[config.mk]
export PLATFORM = ihp-sg13g2
export DESIGN_NAME = flp_accumulator
export DESIGN_NICKNAME = d
export VERILOG_FILES = /design/src/rtl/flp_accumulator.sv
export SDC_FILE = /design/constraint.sdc
export NUM_CORES = 1
export LEC_CHECK = 0
export ABC_AREA = 1
export BUFFER_PORTS_ARGS = -buffer_cell sg13g2_buf_4
export CAP_MARGIN = 20
export CORE_ASPECT_RATIO = 1.5
export CORE_MARGIN = 18
export CORE_UTILIZATION = 65
export CTS_CLUSTER_DIAMETER = 120
export DETAILED_ROUTE_END_ITERATION = 10
export PLACE_DENSITY = 0.89
export SLEW_MARGIN = 20
export SYNTH_ARGS = -nofsm -noshare
export SYNTH_HDL_FRONTEND = slang
export SYNTH_SLANG_ARGS = --single-unit
export TNS_END_PERCENT = 30
[constraint.sdc]
create_clock -name clk -period 5.6 [get_ports clk]
set_clock_uncertainty 0.05 [all_clocks]
set_input_delay 0.56 -clock clk [delete_from_list [all_inputs] [get_ports clk]]
set_output_delay 0.56 -clock clk [all_outputs]
set_load 0.01 [all_outputs]
[src/rtl/flp_accumulator.sv]
// Sequential FLP accumulator: sums `len` (exp, mant) terms with align/add/renormalize.
// Optional FLP_ACC_MAXEXP_EN adds out_max_exp, the largest term exponent seen in the run.
module flp_accumulator #(
  parameter int unsigned EXP_WIDTH  = 9,
  parameter int unsigned MANT_WIDTH = 8,
  parameter int unsigned CNT_WIDTH  = 8
) (
  input  logic                  clk,
  input  logic                  rst_n,
  input  logic                  start,
  input  logic [CNT_WIDTH-1:0]  len,
  input  logic                  in_valid,
  output logic                  in_ready,
  input  logic [EXP_WIDTH-1:0]  in_exp,
  input  logic [MANT_WIDTH-1:0] in_mant,
  output logic                  out_valid,
  input  logic                  out_ready,
  output logic [EXP_WIDTH-1:0]  out_exp,
  output logic [MANT_WIDTH-1:0] out_mant,
  output logic                  busy,
  output logic                  sat
`ifdef FLP_ACC_MAXEXP_EN
  ,
  output logic [EXP_WIDTH-1:0]  out_max_exp
`endif
);

  typedef enum logic [1:0] {IDLE, ACCUM, DONE} state_t;

  localparam logic [EXP_WIDTH-1:0] EXP_ONE   = EXP_WIDTH'(1);
  localparam logic [EXP_WIDTH-1:0] MANT_W_E  = EXP_WIDTH'(MANT_WIDTH);
  localparam logic [CNT_WIDTH-1:0] CNT_ONE   = CNT_WIDTH'(1);

  state_t                  state;
  logic [EXP_WIDTH-1:0]    acc_exp;
  logic [MANT_WIDTH-1:0]   acc_mant;
  logic [CNT_WIDTH-1:0]    count;

  logic [EXP_WIDTH-1:0]    l_exp;
  logic [MANT_WIDTH-1:0]   l_mant;
  logic [MANT_WIDTH-1:0]   s_mant;
  logic [EXP_WIDTH-1:0]    d;
  logic [MANT_WIDTH-1:0]   aligned;
  logic [MANT_WIDTH:0]     sum;
  logic [EXP_WIDTH-1:0]    n_exp;
  logic [MANT_WIDTH-1:0]   n_mant;
  logic                    n_sat;

  // acc is operand A; on an exponent tie A stays the larger operand
  always_comb begin
    if (in_exp > acc_exp) begin
      l_exp  = in_exp;
      l_mant = in_mant;
      s_mant = acc_mant;
      d      = in_exp - acc_exp;
    end else begin
      l_exp  = acc_exp;
      l_mant = acc_mant;
      s_mant = in_mant;
      d      = acc_exp - in_exp;
    end
    aligned = (d >= MANT_W_E) ? '0 : (s_mant >> d);
    sum     = {1'b0, l_mant} + {1'b0, aligned};
    n_sat   = 1'b0;
    if (!sum[MANT_WIDTH]) begin
      n_exp  = l_exp;
      n_mant = sum[MANT_WIDTH-1:0];
    end else if (l_exp != '1) begin
      n_exp  = l_exp + EXP_ONE;
      n_mant = sum[MANT_WIDTH:1];
    end else begin
      n_exp  = '1;
      n_mant = '1;
      n_sat  = 1'b1;
    end
  end

`ifdef FLP_ACC_MAXEXP_EN
  logic [EXP_WIDTH-1:0] max_exp;
  assign out_max_exp = max_exp;
`endif

  always_ff @(posedge clk) begin
    if (!rst_n) begin
      state    <= IDLE;
      acc_exp  <= '0;
      acc_mant <= '0;
      count    <= '0;
      sat      <= 1'b0;
`ifdef FLP_ACC_MAXEXP_EN
      max_exp  <= '0;
`endif
    end else begin
      case (state)
        IDLE: begin
          if (start) begin
            acc_exp  <= '0;
            acc_mant <= '0;
            sat      <= 1'b0;
`ifdef FLP_ACC_MAXEXP_EN
            max_exp  <= '0;
`endif
            if (len != '0) begin
              count <= len;
              state <= ACCUM;
            end else begin
              state <= DONE;
            end
          end
        end
        ACCUM: begin
          if (in_valid) begin
            acc_exp  <= n_exp;
            acc_mant <= n_mant;
            count    <= count - CNT_ONE;
            if (n_sat) sat <= 1'b1;
`ifdef FLP_ACC_MAXEXP_EN
            if (in_exp > max_exp) max_exp <= in_exp;
`endif
            if (count == CNT_ONE) state <= DONE;
          end
        end
        DONE: begin
          if (out_ready) state <= IDLE;
        end
        default: state <= IDLE;
      endcase
    end
  end

  assign in_ready  = (state == ACCUM);
  assign out_valid = (state == DONE);
  assign busy      = (state != IDLE);
  assign out_exp   = acc_exp;
  assign out_mant  = acc_mant;

endmodule
Word level (Yosys, flattened, before mapping)
Index checks and enable logic that the tools add are counted.
- bits in registers: 28
- output and inout port bits: 21
- word-level logic and storage cells: 62
- add/subtract/negate cells: 5
- $lt $le $gt $ge: 2
- equality and inequality tests: 10
- shift operators: 1
- multiplexer cells: 31
- reduce and logical (&&, ||, !) cells: 8
- operator list (operator ; number):
    $mux W8 ; 9
    $mux W9 ; 6
    $pmux W8 S2 ; 2
    $pmux W9 S2 ; 1
    $sub A9 B9 Y9 ; 2
    $reduce_and A4 Y1 ; 3
    $mux W2 ; 5
    $add A8 B8 Y9 ; 1
    $add A9 B1 Y9 const B ; 1
    $ge A9 B4 Y1 const B ; 1
    $gt A9 B9 Y1 ; 1
    $ne A9 B9 Y1 const B ; 1
    $shr A8 B9 Y8 ; 1
    $eq A8 B1 Y1 const B ; 1
    $reduce_bool A8 Y1 ; 1
    $sub A8 B1 Y8 const B ; 1
    $mux W7 ; 1
    $ne A2 B1 Y1 const B ; 3
    $ne A2 B2 Y1 const B ; 3
    $pmux W2 S3 ; 1
    $mux W1 ; 5
    $reduce_bool A2 Y1 ; 2
    $reduce_and A3 Y1 ; 1
    $eq A2 B1 Y1 const B ; 1
    3 further kinds ; 3

Logic depth before layout (Yosys ltp)
Gate-level depths: netlist of run 1.
- depth in word-level cells: 9
- mapped depth: 41
- gate-level depth less buffers: 40

Worst setup path before layout of run 1
OpenSTA, ideal clock, no wires.
- path kind: in2reg
- start: input port in_exp[6]
- end: register acc_exp[4] (netlist: out_exp[4])
- setup time: 0.124 ns
- arrival time: 3.108 ns
- slack: 2.318 ns
- cell stages on the path: 38
- path buffers: 3
- cells stage by stage: inv_2 -> nor2_2 -> nor2_1 -> nand2_2 -> nor2_1 -> nand2_2 -> nand3_1 -> nand2_2 -> nand2_2 -> nand2_2 -> buf_8 -> buf_8 -> buf_16 -> o21ai_1 -> nand2_1 -> o21ai_1 -> nand4_1 -> nand2_1 -> (+2 left out) -> a21oi_2 -> o21ai_1 -> nand2_2 -> nand2_2 -> nand2_2 -> nand2_2 -> nand2_2 -> nand2_2 -> nand2_2 -> nand3_1 -> nand3_1 -> nor2b_2 -> nand2_1 -> nand2_1 -> nand2_1 -> nand2_1 -> nand2_1 -> a21oi_2
- longest elaborated chain between the ends: 8
- elaborated cells between the ends (all ways): 17
- RTL lines (what ; line ; text):
    start, declared ; 14 ; input logic [EXP_WIDTH-1:0] in_exp,
    $sub A9 B9 Y9 (tied with other cells) ; 60 ; d = acc_exp - in_exp;
    $mux W9 or $mux W8 (tied branches) ; 51 ; if (in_exp > acc_exp) begin
    $ge A9 B4 Y1 or $shr A8 B9 Y8 (tied branches) ; 62 ; aligned = (d >= MANT_W_E) ? '0 : (s_mant >> d);
    $mux W8 ; 62 ;
    $add A8 B8 Y9 ; 63 ; sum = {1'b0, l_mant} + {1'b0, aligned};
    $mux W9 (*) ; 65 ; if (!sum[MANT_WIDTH]) begin
    $mux W9 (*) ; 112 ; if (in_valid) begin
    $pmux W9 S2 (*) ; 94 ; case (state)
    end signal, assigned ; 113 ; acc_exp <= n_exp;
    end, declared ; 35 ; logic [EXP_WIDTH-1:0] acc_exp;
Mark *: on every way between the ends. The rest lies on a longest branch, timed or not. The select of a mux whose other input is x is not followed.
A chain may end at the register's enable or synchronous reset.

Worst setup path in the final report of run 1
- start: input port in_exp[0]
- end: register acc_exp[4] (netlist: out_exp[4])
The elaborated chain is that of the path after synthesis.

==> results.cfg, run 1 <==
[status]
status = finished, final reports clean

[routing]
dr.pass1.iters = 5
wl_metal3_mm = 4.40
drc = 0
wl_per_cell_um = 19.9
avgViaCountPerCell = 5.99
wl_metal4_um = 927
drt_iter0_drc = 367
postRouteAntennaNets = 0
wl_mm = 12.2
highest_layer = Metal5
num_vias = 3687
metal2_length_mm = 6.91

[clocking]
cts_buffer_depth = 2
postCtsSetupRepairBufs = 0
htreeDepth = 2
clk_latency_ns = 0.20
cts-root-buf = buf_4
cts.repair.resized = 0
hold_buffers = 0
cts_sinks = 28
cts_tree = done
cts.clk_slew.worst_paths_ns = 0.05
cts_buffers = 5

[yosys]
synthTopCellsByCount = nand2_1, inv_1, o21ai_1
synth_flop_cell = dfrbpq_1
synth_top_area_cell = dfrbpq_1
post-synth-top-count-cell = nand2_1
yosysWarnings = 1
synth_cells = 528
synthTopCellsByArea = dfrbpq_1, nand2_1, o21ai_1
synth-seq-area-share = 0.237
synth-seq-cells = 28
synth.distinct_cells = 34
synth_top_area_frac = 0.237
syn_area_mm2 = 0.00578
avgSynthCellArea_um2 = 10.9

[power_and_ir_drop]
p_int_mw = 0.511
swShare = 0.380
p_per_area_mw_per_mm2 = 123
clkPwrFrac = 0.091
totalPowerFinal_mw = 0.825
p_leak_nw = 154
seq_power_share = 0.431
pwr-share-comb = 0.478
ir_worst_vdd_uv = 2670
switchingPower_mw = 0.314

[place]
gp_congestion = 0.517
post_dp_cell_area_mm2 = 0.00665
dpl.hpwl_mm = 10.5
dp_cells = 611
portBuffers = 50
place_ws_ns = 1.33

[timing]
worst-slew-pin-transition_ns = 0.298
fin_crit_ns = 4.11
maxSlewViolCount = 0
drv_fanout = 0
tns_ns = 0
fin_ws_ns = 1.49
slew_headroom = 0.881
fin_crit_sh = 0.734
rsz0062_at_grt = false
hold_viol_final = 0
fmax_mhz = 243
setup_violations = 0
whs_ns = 0.250

[floorplan]
die_area_mm2 = 0.0171
fp.dieW_um = 113
num_rows = 30
taps = 0
io_pins = 51
design.core.area_mm2 = 0.00865
die_y_um = 151
start_util = 0.668

[final_layout]
final_area_mm2 = 0.00672
fin_nets = 648
fin_util = 0.777
area_growth_syn_to_layout_pct = 16.3
drive_gt1_frac = 0.200
final_cells = 616
antenna_cells = 0

[worst_hold_path]
hold_path.class = flop to flop

[critical_path]
setup.worst_path.end_class = flop
slowest_delay_ns = 0.19
crit_slowest_cell = buf_1
arrival_ns = 4.14
worstPathMaxFanout = 8
cpMostUsedCell = nand2_2
crit_required_ns = 5.63
critPathKind = input pin to flop
start_kind = input pin

[grt]
grt_max_degree = 9
grt.total_usage = 0.0991
grt_pass1_wl_mm = 19.9
grt-ovfl-total = 0
grt_pass1_vias = 3427
antenna_found_initial = 0

[flow_run]
maxCapViolCount = 0
-- logic make-up (layout without fill, tap and decap cells) --
group / after synthesis / after routing / share of synthesized area
other: 1 / 28 / 0.00126
AO/OA/AOI/OAI: 121 / 121 / 0.202
buffers and inverters: 91 / 152 / 0.114
flip-flops: 28 / 28 / 0.237
XOR/XNOR: 19 / 19 / 0.0477
multiplexers: 1 / 1 / 0.00314
AND/OR/NAND/NOR: 267 / 267 / 0.394
-- power groups by stage --
stage | logic [mW] | registers [mW] | clock network [mW]
2_1_floorplan | 0.285 | 0.354 | 0
3_3_place_gp | 0.374 | 0.359 | 0
3_5_place_dp | 0.388 | 0.360 | 0
4_1_cts | 0.390 | 0.356 | 0.0770
5_1_grt | 0.436 | 0.360 | 0.0852
6_report | 0.394 | 0.356 | 0.0750
-- worst max-delay path, delay by kind of cell --
family	cells	cell delay, ns
buffers and inverters	8	0.92
AO/OA/AOI/OAI	7	0.65
AND/OR/NAND/NOR	23	2.01
-- metal layers --
| metal | vias up | global-route usage |
|---|---|---|
| Metal2 | 1629 | 0.285 |
| Metal3 | 180 | 0.125 |
| Metal1 | 1874 | - |
| Metal4 | 4 | 0.00242 |
| Metal5 | - | 0 |
-- cell usage in the layout, fill, tap and decap left out, types with 6 or more instances in the layout --
cell      instances
o21ai_1          56
nand3_1          30
nor2b_1           9
buf_1            21
buf_4            55
nand2b_1         13
a21oi_2           6
xnor2_1          15
nor2_1           34
nor2_2           16
dfrbpq_1         28
a21oi_1          48
inv_1            62
inv_2            10
nor3_1            6
nand2_2          28
tiehi            28
nand2_1         114
-- sequential cells by signal, summed over array words and instances (netlist names) --
signal / flops
state: 2
out_mant: 8
out_exp: 9
sat: 1
count: 8
-- cell type report --
class	instances	area, µm²
Tie cell	28	203
Timing Repair Buffer	71	878
Clock buffer	5	72.6
Multi-Input combinational cell	408	3740
Sequential cell	28	1370
Inverter	76	454
Fill cell	444	1930
-- worst paths after layout --
check	startpoint	to	slack, ns	depth (start not counted)
max	in_exp[0]	out_exp[4]	1.49	38
min	sat	sat	0.25	2
max reg2reg	out_exp[2]	out_exp[4]	1.62	35
min reg2reg	sat	sat	0.25	2
No activity file was read; power rests on OpenSTA's default activity.
==> run 2: changes to the inputs <==
--- a/config.mk
+++ b/config.mk
@@ -5,15 +5,15 @@
 export SDC_FILE = /design/constraint.sdc
 export NUM_CORES = 1
 export LEC_CHECK = 0
-export ABC_AREA = 1
+export ABC_AREA = 0
 export BUFFER_PORTS_ARGS = -buffer_cell sg13g2_buf_4
 export CAP_MARGIN = 20
 export CORE_ASPECT_RATIO = 1.5
 export CORE_MARGIN = 18
-export CORE_UTILIZATION = 65
+export CORE_UTILIZATION = 62
 export CTS_CLUSTER_DIAMETER = 120
 export DETAILED_ROUTE_END_ITERATION = 10
-export PLACE_DENSITY = 0.89
+export PLACE_DENSITY = 0.83
 export SLEW_MARGIN = 20
 export SYNTH_ARGS = -nofsm -noshare
 export SYNTH_HDL_FRONTEND = slang
==> constraint.sdc (replaced) <==
create_clock -name clk -period 4.17 [get_ports clk]
set_clock_uncertainty 0.05 [all_clocks]
set_input_delay 0.417 -clock clk [delete_from_list [all_inputs] [get_ports clk]]
set_output_delay 0.417 -clock clk [all_outputs]
set_load 0.01 [all_outputs]
==> run 2 against run 1 <==
  * Sequential power up 17%
  * Register-to-register slack worse by 1.3 ns
  * Area after synthesis up 23%
  * Power down 0.30%
  * Wire length up 34%
  * Die area up 21%
  * First-iteration DRC count up 6.0%
  * Global-route usage up 0.81 points
  * Cell area up 16%
  * Critical path depth down 16
  * Hold slack better by 0.034 ns
  * Synthesized cell count up 8.7%
  * Highest routed layer is now Metal4
==> results.cfg, run 2 <==
[status]
status = finished, final reports clean

[routing]
wl_metal4_mm = 1.95
dr.pass1.iters = 4
wl_metal3_mm = 5.61
drt_iter0_drc = 389
postRouteAntennaNets = 0
drc = 0
avgViaCountPerCell = 7.03
metal2_length_mm = 8.80
num_vias = 4486
wl_per_cell_um = 25.6
wl_mm = 16.4

[timing]
fin_crit_sh = 0.914
tns_ns = 0
fin_crit_ns = 3.81
drv_fanout = 0
maxSlewViolCount = 0
slew_headroom = 0.829
rsz0062_at_grt = false
worst-slew-pin-transition_ns = 0.428
fmax_mhz = 262
hold_viol_final = 0
setup_violations = 0

[clocking]
htreeDepth = 2
hold_buffers = 0
cts_buffers = 5
cts_buffer_depth = 2
cts.repair.resized = 0
cts_tree = done
cts.clk_slew.worst_paths_ns = 0.05
cts_sinks = 28
postCtsSetupRepairBufs = 0
cts-root-buf = buf_4
clk_latency_ns = 0.19

[final_layout]
final_cell_mix = o21ai_1, buf_4, nand2_1, nor2_1, a21oi_1
layout_commonest_cell = o21ai_1
largest_reg_flops = 9
area_growth_syn_to_layout_pct = 9.48
antenna_cells = 0
fin_nets = 670
drive_gt1_frac = 0.119

[critical_path]
critPathKind = flop to flop
setup.worst_path.end_class = flop
start_kind = flop
worstPathMaxFanout = 8
crit_required_ns = 4.19
arrival_ns = 3.83

[grt]
grt.total_usage = 0.107
grt_pass1_wl_mm = 26.2
grt_pass1_vias = 4161
grt-ovfl-total = 0
grt_max_degree = 9
antenna_found_initial = 0

[yosys]
synth-simple-area-share = 0.309
synth_top_area_cell = dfrbpq_1
synthTopCellsByCount = o21ai_1, nand2_1, nor2_1
synth-seq-cells = 28
synth.distinct_cells = 40
yosysWarnings = 1
synth_compound_area_frac = 0.244
synth_cells = 574
synth_xor_area_frac = 0.0428
synth_comb_area_leader = simple AND/OR/NAND/NOR gates
syn_area_mm2 = 0.00712
avgSynthCellArea_um2 = 12.4
synth_flop_cell = dfrbpq_1
synthTopCellsByArea = dfrbpq_1, o21ai_1, mux2_1
synthMuxAreaShare = 0.107
synth_top_area_frac = 0.193
synth-seq-area-share = 0.193
post-synth-top-count-cell = o21ai_1

[power_and_ir_drop]
totalPowerFinal_mw = 0.823
p_leak_nw = 242
p_per_area_mw_per_mm2 = 106
ir_worst_vdd_uv = 1740

[floorplan]
num_rows = 34
die_area_mm2 = 0.0207
start_util = 0.637
fp.dieW_um = 123
die_y_um = 167
io_pins = 51
taps = 0
design.core.area_mm2 = 0.0112

[place]
portBuffers = 50
gp_congestion = 0.503
dpl.hpwl_mm = 13.7

[worst_hold_path]
hold_path.class = flop to flop

[flow_run]
maxCapViolCount = 0
[run 2: cell types whose count changed in the layout (fill, tap and decap cells not counted), moves of 14 or more]
cell      previous run  this run
a22oi_1              4        20
a221oi_1             4        18
nand2_2             28         1
inv_1               62        32
mux2_1               1        24
nand2_1            114        50
o21ai_1             56        71
nor2_2              16         2
[run 2: power by group]
group          switching, mW  total, mW  internal, mW
combinational          0.172      0.305         0.133
sequential            0.0204      0.416         0.396
clock                 0.0564      0.101        0.0445
total                  0.249      0.823         0.573
[run 2: logic make-up (layout without fill, tap and decap cells)]
logic type	Yosys count	count (layout)
AO/OA/AOI/OAI	168	168
flip-flops	28	28
AND/OR/NAND/NOR	240	240
buffers and inverters	83	120
multiplexers	33	33
XOR/XNOR	21	21
other	1	28
[run 2: routing by layer]
layer | part of all wire | track usage
Metal2 | 0.54 | 0.311
Metal3 | 0.34 | 0.130
Metal4 | 0.12 | 0.0137
Metal5 | 0 | 0
[run 2: final timing paths]
path              start     endpoint  slack, ns  cells after the start
max          out_exp[0]  out_mant[1]       0.36                     22
min reg2reg    count[7]     count[7]       0.28                      2
min            count[7]     count[7]       0.28                      2
max reg2reg  out_exp[0]  out_mant[1]       0.36                     22
[run 2: area by class of cell]
class | count | area, µm²
Fill cell | 610 | 3370
Inverter | 33 | 185
Multi-Input combinational cell | 462 | 5000
Tie cell | 28 | 203
Timing Repair Buffer | 82 | 962
Clock buffer | 5 | 72.6
Sequential cell | 28 | 1370
[run 2: through the flow]
stage | area (µm²) | hold WS [ns] | instances | setup slack, ns | util
6_report | 7790 | 0.284 | 638 | 0.357 | 0.698
5_1_grt | 7790 | 0.298 | 638 | 0.0390 | 0.698
4_1_cts | 7780 | 0.282 | 636 | 0.374 | 0.696
3_5_place_dp | 7700 | 0.268 | 631 | 0.234 | 0.690
3_3_place_gp | 7700 | 0.267 | 631 | 0.431 | 0.690
2_1_floorplan | 7310 | 0.233 | 601 | 0.872 | -
[run 2: critical path, cell delays in order (launching register included)]
cell      delay (ns)
dfrbpq_1        0.29
nor2b_2         0.20
a221oi_1        0.16
o21ai_1         0.15
a22oi_1         0.18
o21ai_1         0.15
buf_2           0.13
buf_2           0.13
buf_1           0.18
mux4_1          0.18
nor4_1          0.16
a21o_1          0.13
o21ai_1         0.06
o21ai_1         0.16
a221oi_1        0.14
buf_1           0.15
o21ai_1         0.11
o21ai_1         0.24
nor2_2          0.16
buf_1           0.23
mux2_1          0.21
a22oi_1         0.08
nor2_1          0.05
==> run 3: changes to the inputs <==
==> constraint.sdc (replaced) <==
create_clock -name clk -period 3.9 [get_ports clk]
set_clock_uncertainty 0.05 [all_clocks]
set_input_delay 0.39 -clock clk [delete_from_list [all_inputs] [get_ports clk]]
set_output_delay 0.39 -clock clk [all_outputs]
set_load 0.01 [all_outputs]
==> run 3 against run 2 <==
  * Cell area up 1.1%
  * Cell count up 1.4%
  * Worst setup slack worse by 0.023 ns
  * Core utilization up 0.75 points
  * Largest cell class unchanged
  * First-iteration DRC count up 15%
  * Combinational power up 9.5%
==> results.cfg, run 3 (synthesis results as in run 2) <==
[status]
status = finished, final reports clean

[final_layout]
largest_reg_flops = 9
antenna_cells = 0
layout_commonest_cell = o21ai_1
fin_util = 0.705
final_area_mm2 = 0.00788
n_fill_cell = 590
fin_nets = 679
drive_gt1_frac = 0.122
final_cell_mix = o21ai_1, buf_4, nand2_1, nor2_1, a21oi_1
area_growth_syn_to_layout_pct = 10.7

[critical_path]
r2r-end = out_mant[1]
start_kind = flop
critPathCapture = out_mant[1]
setup.worst_path.end_class = flop
worstPathMaxFanout = 8
arrival_ns = 3.60
critPathLaunch = out_exp[3]
ff2ff_setup_slack_ns = 0.33
critPathKind = flop to flop
r2r-start = out_exp[3]
crit_required_ns = 3.93
r2r_cells = 23

[floorplan]
die_area_mm2 = 0.0207
taps = 0
start_util = 0.637
io_pins = 51
fp.dieW_um = 123
die_y_um = 167
design.core.area_mm2 = 0.0112
num_rows = 34

[clocking]
cts_sinks = 28
cts.clk_slew.worst_paths_ns = 0.05
htreeDepth = 2
clk_latency_ns = 0.20
cts_buffers = 5
cts_tree = done
cts_buffer_depth = 2
cts-root-buf = buf_4

[power_and_ir_drop]
totalPowerFinal_mw = 0.888
p_int_mw = 0.616
pwr-share-comb = 0.376
switchingPower_mw = 0.271
p_leak_nw = 241
ir_worst_vdd_uv = 1670
seq_power_share = 0.502
clkPwrFrac = 0.122
swShare = 0.306
p_per_area_mw_per_mm2 = 113

[timing]
fmax_mhz = 280
maxSlewViolCount = 0
hold_viol_final = 0
setup_violations = 0
fin_crit_sh = 0.914
rsz0062_at_grt = false
fin_crit_ns = 3.57
worst-slew-pin-transition_ns = 0.409
drv_fanout = 0
slew_headroom = 0.837
tns_ns = 0

[routing]
wl_mm = 16.7
dr.pass1.iters = 5
wl_per_cell_um = 25.8
num_vias = 4553
postRouteAntennaNets = 0
drc = 0
drt_iter0_drc = 449
avgViaCountPerCell = 7.04

[place]
portBuffers = 50
post_dp_cell_area_mm2 = 0.00772
gp_congestion = 0.493
dpl.hpwl_mm = 13.7

[flow_run]
maxCapViolCount = 0

[worst_hold_path]
hold_depth = 2
hold_path.class = flop to flop

[grt]
grt.total_usage = 0.108
antenna_found_initial = 0
grt-ovfl-total = 0
grt_max_degree = 9
grt_pass1_wl_mm = 26.3
grt_pass1_vias = 4111
-- run 3: through the flow --
stage,worst slack (ns),std cells,hold slack [ns]
floorplan,0.629,601,0.233
global placement,0.185,633,0.245
detailed placement,0.128,633,0.262
CTS,0.249,638,0.277
global route,0.0292,647,0.293
finish,0.334,647,0.275
-- run 3: critical path, stage by stage (launching register included) --
cell	delay [ns]
dfrbpq_1	0.27
buf_1	0.19
nor2b_1	0.07
a21o_1	0.15
a21oi_1	0.13
a22oi_1	0.15
o21ai_1	0.14
buf_1	0.14
buf_1	0.18
a221oi_1	0.07
nand3b_1	0.12
buf_4	0.10
or4_1	0.28
a21oi_2	0.18
or2_1	0.13
nand2_1	0.06
o21ai_1	0.11
a221oi_1	0.14
buf_1	0.18
nor2_2	0.14
buf_1	0.17
mux2_1	0.19
a22oi_1	0.07
nor2_1	0.05
-- run 3: worst min-delay path by stage --
stage / slack, ns / endpoint / from
after global routing: 0.29 / count[7] / count[7]
after floorplan: 0.23 / count[7] / count[7]
after detailed placement: 0.26 / count[7] / count[7]
after global placement: 0.24 / count[7] / count[7]
final: 0.28 / count[7] / count[7]
after CTS: 0.28 / count[7] / count[7]
-- run 3: per-layer routing --
layer,wire length (µm),share of wire,GRT usage
Metal5,11,0.00066,0
Metal4,1860,0.11,0.0124
Metal3,5870,0.35,0.130
Metal2,8920,0.54,0.315
-- run 3: final cells by class --
| class | instances | area (µm²) | area share |
|---|---|---|---|
| tie cells | 28 | 203 | 0.0258 |
| inverters | 33 | 185 | 0.0235 |
| flip-flops and latches | 28 | 1370 | 0.174 |
| clock buffers | 5 | 72.6 | 0.00921 |
| multi-input cells | 462 | 5000 | 0.635 |
| repair buffers | 91 | 1040 | 0.132 |
-- run 3: repair_timing --
item	CTS	global route
hold buffers	0	0
gates resized for setup	0	3
setup buffers	0	9
setup endpoints to repair	0	16
-- run 3: power by group through the flow --
stage	sequential (mW)	clock, mW	combinational, mW
finish	0.446	0.108	0.334
floorplan	0.440	0	0.246
CTS	0.445	0.110	0.324
global placement	0.450	0	0.312
global route	0.448	0.119	0.364
detailed placement	0.451	0	0.323
